$ cat config.mk
export PLATFORM = ihp-sg13g2
export DESIGN_NAME = register_jk_counter
export DESIGN_NICKNAME = d
export VERILOG_FILES = /design/src/rtl/register_jk_counter.sv
export SDC_FILE = /design/constraint.sdc
export NUM_CORES = 1
export LEC_CHECK = 0
export BUFFER_PORTS_ARGS = -buffer_cell sg13g2_buf_2
export CORE_AREA = 18 18 81 84
export CTS_BUF_LIST = sg13g2_buf_2
export DETAILED_ROUTE_END_ITERATION = 7
export DIE_AREA = 0 0 99 102
export MAX_ROUTING_LAYER = Metal4
export PLACE_DENSITY = 0.33
export SLEW_MARGIN = 25
export SYNTH_ARGS = -nofsm -noshare
export SYNTH_HDL_FRONTEND = slang
export SYNTH_SLANG_ARGS = --single-unit
$ cat constraint.sdc
create_clock -name clock -period 0.9 [get_ports clock]
set_input_delay 0.225 -clock clock [delete_from_list [all_inputs] [get_ports clock]]
set_output_delay 0.225 -clock clock [all_outputs]
set_load 0.02 [all_outputs]
$ cat src/rtl/register_jk_counter.sv
// Bank of WIDTH JK flip-flops that doubles as a modulo-MODULUS up/down counter.
// Optional macro REGISTER_JK_COUNTER_DOWN_EN builds the down-count path; without it count mode only counts up.
module register_jk_counter #(
   parameter int unsigned WIDTH = 4,
   parameter int unsigned MODULUS = 2 ** WIDTH,
   parameter logic [WIDTH-1:0] RESET_VALUE = {WIDTH{1'b0}}
) (
   input  logic             clock,
   input  logic             reset,
   input  logic             enable,
   input  logic             mode,
   input  logic             direction,
   input  logic [WIDTH-1:0] jack,
   input  logic [WIDTH-1:0] kilby,
   output logic [WIDTH-1:0] signal_q,
   output logic [WIDTH-1:0] signal_q_,
   output logic             carry
);

   localparam logic [WIDTH-1:0] TOP_VAL = WIDTH'(MODULUS - 1);

   logic [WIDTH-1:0] state_q;
   logic [WIDTH-1:0] state_d;
   logic [WIDTH-1:0] up_next_s;
   logic             up_wrap_s;
   logic             carry_s;
`ifdef REGISTER_JK_COUNTER_DOWN_EN
   logic [WIDTH-1:0] down_next_s;
   logic             down_wrap_s;
`else
   logic             unused_direction_s;
   assign unused_direction_s = direction;
`endif

   // Count-mode successor values; anything at or above the top wraps to zero going up.
   always_comb begin
      up_wrap_s = (state_q >= TOP_VAL);
      if (up_wrap_s) begin
         up_next_s = {WIDTH{1'b0}};
      end else begin
         up_next_s = state_q + WIDTH'(1);
      end
`ifdef REGISTER_JK_COUNTER_DOWN_EN
      // Out-of-range values clamp to the top so the counter re-enters its range.
      down_wrap_s = (state_q == {WIDTH{1'b0}});
      if (down_wrap_s || (state_q > TOP_VAL)) begin
         down_next_s = TOP_VAL;
      end else begin
         down_next_s = state_q - WIDTH'(1);
      end
`endif
   end

   // Next-state selection and terminal-count flag.
   always_comb begin
      state_d = state_q;
      carry_s = 1'b0;
      if (reset) begin
         state_d = RESET_VALUE;
         carry_s = 1'b0;
      end else if (!enable) begin
         state_d = state_q;
         carry_s = 1'b0;
      end else if (mode) begin
`ifdef REGISTER_JK_COUNTER_DOWN_EN
         if (direction) begin
            state_d = up_next_s;
            carry_s = up_wrap_s;
         end else begin
            state_d = down_next_s;
            carry_s = down_wrap_s;
         end
`else
         state_d = up_next_s;
         carry_s = up_wrap_s;
`endif
      end else begin
         // Characteristic JK equation: Q+ = J&~Q | ~K&Q, applied bitwise.
         state_d = (jack & ~state_q) | (~kilby & state_q);
         carry_s = 1'b0;
      end
   end

   // State register with synchronous reset.
   always_ff @(posedge clock) begin
      if (reset) begin
         state_q <= RESET_VALUE;
      end else begin
         state_q <= state_d;
      end
   end

   assign signal_q  = state_q;
   assign signal_q_ = ~state_q;
   assign carry     = carry_s;

endmodule

==> flow_summary.toml, run 1 <==
[status]
status = "finished, violations left"
violations = "negative setup slack"

[synth]
ys_ff_latch = 4
synth_area_leader_cell = "dfrbpq_1"
synthTopCellsByArea = "dfrbpq_1, a21oi_1, o21ai_1"
synth_common_cells = "a21oi_1, dfrbpq_1, o21ai_1"
yosysUniqueCellTypes = 21
ys.flop_type = "dfrbpq_1"
netlist.area_leader.share_pct = 34.7
synth_area_per_cell_sq_um = 14.1
yosys_warnings = 1
syn_inst = 40
synth_area_sq_um = 564
synth_most_common_cell = "a21oi_1"
yosysSeqAreaShare_pct = 34.7

[global_routing]
first_global_vias = 419
overflow = 0
grt_max_degree = 8
antenna_found_initial = 0
grt_util_all_layers_pct = 3.73
grt_pass1_wl_um = 2730

[setup_path]
required_ns = 0.67
cp_data_arrival_time_ns = 0.72
crit_type = "reg -> out"
reg2reg_slack_ns = 0.08
critPathCaptureType = "primary output"
crit_path_start_kind = "flop"
cp_max_fo = 2

[clocking]
h-tree-depth = 1
clock-sinks = 4
clock_path_buffers = 2
cts_tree = "built"
path_clk_slew_ns = 0.04
cts_root_buffer = "buf_2"
clk_latency_ns = 0.14
numCtsBuffers = 3

[timing]
hold_viol = 0
skew_ns = 0.00479
setup_violations = 1
setup_slack_ns = -0.0469
max_freq_ghz = 1.06
layout_min_cycle_time_ns = 0.947
fanout_violations = 0
hold_slack_ns = 0.281
tightestPinTransition_ns = 0.127
period_share_pct = 105
relSlewSlack_pct = 94.9
rsz0062_at_grt = "true"
drv_slew = 0

[cells_and_area]
final_cells = 75
largest_reg_flops = 4
synthToLayoutAreaGrowth_pct = 53.1
antenna_cells = 0
fin_nets = 90
drive_gt1_share_pct = 46.7

[die]
rows = 17
pin_count = 22
die_x_um = 99
initial_core_util_pct = 14.1
die_y_um = 102
core_area_sq_mm = 0.00401
dieArea_sq_mm = 0.0101
taps = 0

[route]
firstDrtPassIters = 4
dr_wl_metal4_um = 11
drc_errors = 0
wl_per_cell_um = 22.8
num_vias = 373
metal3_length_um = 734
drtIter0Drc = 18
viasPerCell = 4.97
drtAntennaViolNets = 0
metal2Wirelength_um = 963
drt_wl_total_um = 1710

[place]
place.gp.congestion = 0.595
io_buffer_count = 20
place_hpwl_um = 1460
dp_slack_ns = 0.0417
placedCellCount = 71

[min_path]
holdCritPathClass = "in -> reg"

[power]
p_total_uw = 490
p_leak_nw = 196
irDropWorstVdd_mv = 2.13
power_density_mw_per_mm2 = 568

[job]
drv.max_cap_violation_count = 0
==> layer usage <==
metal,global-route usage [%],vias to the layer above,share of wire [%]
Metal5,-,-,0
Metal4,0,0,0.64
Metal3,4.27,4,43
Metal2,6.77,161,56
Metal1,-,208,-
==> power by group <==
| part | internal [mW] | switching [mW] |
|---|---|---|
| registers | 0.257 | 0.00551 |
| logic | 0.0490 | 0.0617 |
| clock network | 0.0651 | 0.0514 |
==> cells by family (layout without fill, tap and decap cells) <==
group / after synthesis / after routing / synth area share (%)
AO/OA/AOI/OAI: 12 / 12 / 21.2
AND/OR/NAND/NOR: 15 / 15 / 28.0
buffers and inverters: 7 / 39 / 11.6
other: 1 / 4 / 1.29
flip-flops: 4 / 4 / 34.7
multiplexers: 1 / 1 / 3.22
==> cell type report <==
cell class / instances / area (sq um)
tie cells: 4 / 29.0
fillers: 308 / 3150
flip-flops and latches: 4 / 200
multi-input cells: 28 / 307
inverters: 6 / 41.7
clock buffers: 3 / 27.2
repair buffers: 30 / 259
==> metrics by stage <==
step | util, % | TNS [ns] | instance area (sq um)
after floorplan | - | 0 | 597
after global routing | 21.5 | -0.122 | 864
after global placement | 20.5 | 0 | 824
after CTS | 21.4 | -0.0707 | 858
after detailed placement | 20.5 | 0 | 824
final | 21.5 | -0.0469 | 864
==> what timing repair did <==
item                                   4_1_cts  5_1_grt
pin swaps                                    1        2
resized for setup                            0        3
hold buffers                                 0        0
setup endpoints to repair                    1        3
setup buffers                                1        0
endpoints found under the hold margin        0        0
==> worst paths after layout <==
| kind | start | endpoint | depth (start not counted) |
|---|---|---|---|
| worst max-delay path | signal_q[2] | carry | 3 |
| worst min-delay path | kilby[0] | signal_q[0] | 3 |
| worst max register to register | signal_q[2] | signal_q[3] | 6 |
| worst min register to register | signal_q[3] | signal_q[3] | 2 |
==> critical path: stages (launching register included) <==
cell and delay [ns]:
dfrbpq_1 0.18, nand3_1 0.13, nor4_2 0.14, buf_2 0.13
==> placed cells by master (no fill, tap or decap), types with 2 or more instances in the layout <==
cell type	count
nor2_1	3
dfrbpq_2	2
inv_1	3
tiehi	4
o21ai_1	4
buf_2	26
inv_2	2
nand2b_1	3
buf_1	7
dfrbpq_1	2
a21oi_1	6
nor4_2	2
Power figures use the tool's default switching activity.
==> run 2: changes to the inputs <==
- RECOVER_POWER: default -> 25
==> run 2 against run 1 <==
The run still ends with negative setup slack unresolved. Global-route usage unchanged. Critical endpoint unchanged. Largest power group unchanged. Die area unchanged. Cell area shrank 0.21%. First-iteration DRC count grew 61%.
==> flow_summary.toml, run 2 (synthesized netlist as in run 1, its figures left out) <==
[global_routing]
first_global_vias = 419
use_metal2_pct = 6.77
antenna_found_initial = 0
grt_util_metal4_pct = 0
grt_util_all_layers_pct = 3.73
grt_util_metal3_pct = 4.27
grt_busiest_layer = "Metal2"
grt_max_degree = 8
overflow = 0
grt_pass1_wl_um = 2730

[die]
die_x_um = 99
pin_count = 22
die_y_um = 102
taps = 0
core_area_sq_mm = 0.00401
rows = 17
initial_core_util_pct = 14.1
dieArea_sq_mm = 0.0101

[route]
dr_wl_metal4_um = 6
drc_errors = 0
metal3_length_um = 735
wl_per_cell_um = 22.9
num_vias = 381
drtAntennaViolNets = 0
drtIter0Drc = 29
metal2Wirelength_um = 974
drt_wl_total_um = 1720
viasPerCell = 5.08
firstDrtPassIters = 2

[setup_path]
crit_buf_inv = 1
critPathCaptureType = "primary output"
critical_path_depth = 3
crit_type = "reg -> out"
cp_max_fo = 2
r2r_cells = 6
cp_cell_sequence = "nand3_1, nor4_2, buf_2"
reg2reg_slack_ns = 0.08
required_ns = 0.67
crit_family = "simple AND/OR/NAND/NOR gates"
cpMaxStageDelayCell = "dfrbpq_1"
cpPeakStageDelay_ns = 0.19
cp_data_arrival_time_ns = 0.72
crit_path_start_kind = "flop"

[clocking]
h-tree-depth = 1
path_clk_slew_ns = 0.04
numCtsBuffers = 3
cts_root_buffer = "buf_2"
clock-sinks = 4
clock_path_buffers = 2
cts_tree = "built"
hold_buffers = 0
clk_latency_ns = 0.14

[status]
status = "finished, violations left"
violations = "negative setup slack"

[power]
pwr-share-seq_pct = 53.6
intPower_uw = 371
power_density_mw_per_mm2 = 569
swShare_pct = 24.3
p_leak_nw = 196
switching_power_uw = 119
pwr-share-clk_pct = 23.9
comb_power_share_pct = 22.5
irDropWorstVdd_mv = 2.14

[timing]
drv_slew = 0
setup_violations = 1
rsz0062_at_grt = "true"
hold_viol = 0
period_share_pct = 105
layout_min_cycle_time_ns = 0.947
tns_ns = -0.0466
relSlewSlack_pct = 93.8
fanout_violations = 0
skew_ns = 0.00498
hold_slack_ns = 0.281
tightestPinTransition_ns = 0.156
setup_slack_ns = -0.0466
max_freq_ghz = 1.06

[job]
drv.max_cap_violation_count = 0

[cells_and_area]
largest_reg_flops = 4
final_cell_mix = "buf_2, buf_1, a21oi_1, o21ai_1, tiehi"
layout_commonest_cell = "buf_2"
fin_nets = 90
fin_util_pct = 21.5
drive_gt1_share_pct = 45.3
antenna_cells = 0
synthToLayoutAreaGrowth_pct = 52.7

[place]
io_buffer_count = 20
place.gp.congestion = 0.595
dp_slack_ns = 0.0417
place_hpwl_um = 1460

[min_path]
worstHoldPathCells = 3
holdCritPathClass = "in -> reg"
run 2: cell type report:
type / count / area [sq um]
fill: 309 / 3150
multi-input combinational: 28 / 307
timing repair buffer: 30 / 258
sequential: 4 / 200
inverter: 6 / 41.7
tie: 4 / 29.0
clock buffer: 3 / 27.2
run 2: through the flow:
| step | cells | power, mW | cell area (sq um) |
|---|---|---|---|
| floorplan | 43 | 0.321 | 597 |
| CTS | 75 | 0.493 | 858 |
| global placement | 71 | 0.375 | 824 |
| detailed placement | 71 | 0.375 | 824 |
| finish | 75 | 0.490 | 862 |
| global route | 75 | 0.521 | 862 |
run 2: worst min-delay path, cell delays in order:
cell and delay (ns):
buf_2 0.05, or2_1 0.06, a221oi_1 0.05
run 2: path summary, 6_finish.rpt:
| check | start | endpoint |
|---|---|---|
| worst max register to register | signal_q[1] | signal_q[3] |
| worst min register to register | signal_q[3] | signal_q[3] |
| worst max-delay path | signal_q[1] | carry |
| worst min-delay path | kilby[0] | signal_q[0] |
run 2: per-layer routing:
layer	up-vias	share of wire, %
Metal5	-	0
Metal4	0	0.35
Metal3	6	43
Metal2	165	57
Metal1	210	-
run 2: power groups by stage:
stage / combinational, mW / clock [mW] / sequential [mW]
after floorplan: 0.0473 / 0 / 0.273
after global placement: 0.112 / 0 / 0.263
after detailed placement: 0.111 / 0 / 0.264
after CTS: 0.112 / 0.120 / 0.261
after global routing: 0.123 / 0.133 / 0.264
final: 0.110 / 0.117 / 0.263
run 2: what timing repair did:
item                                    4_1_cts  5_1_grt
gates cloned                                  0        0
pin swaps                                     1        2
endpoints found under the setup margin        1        3
resized for setup                             0        3
setup buffers                                 1        0
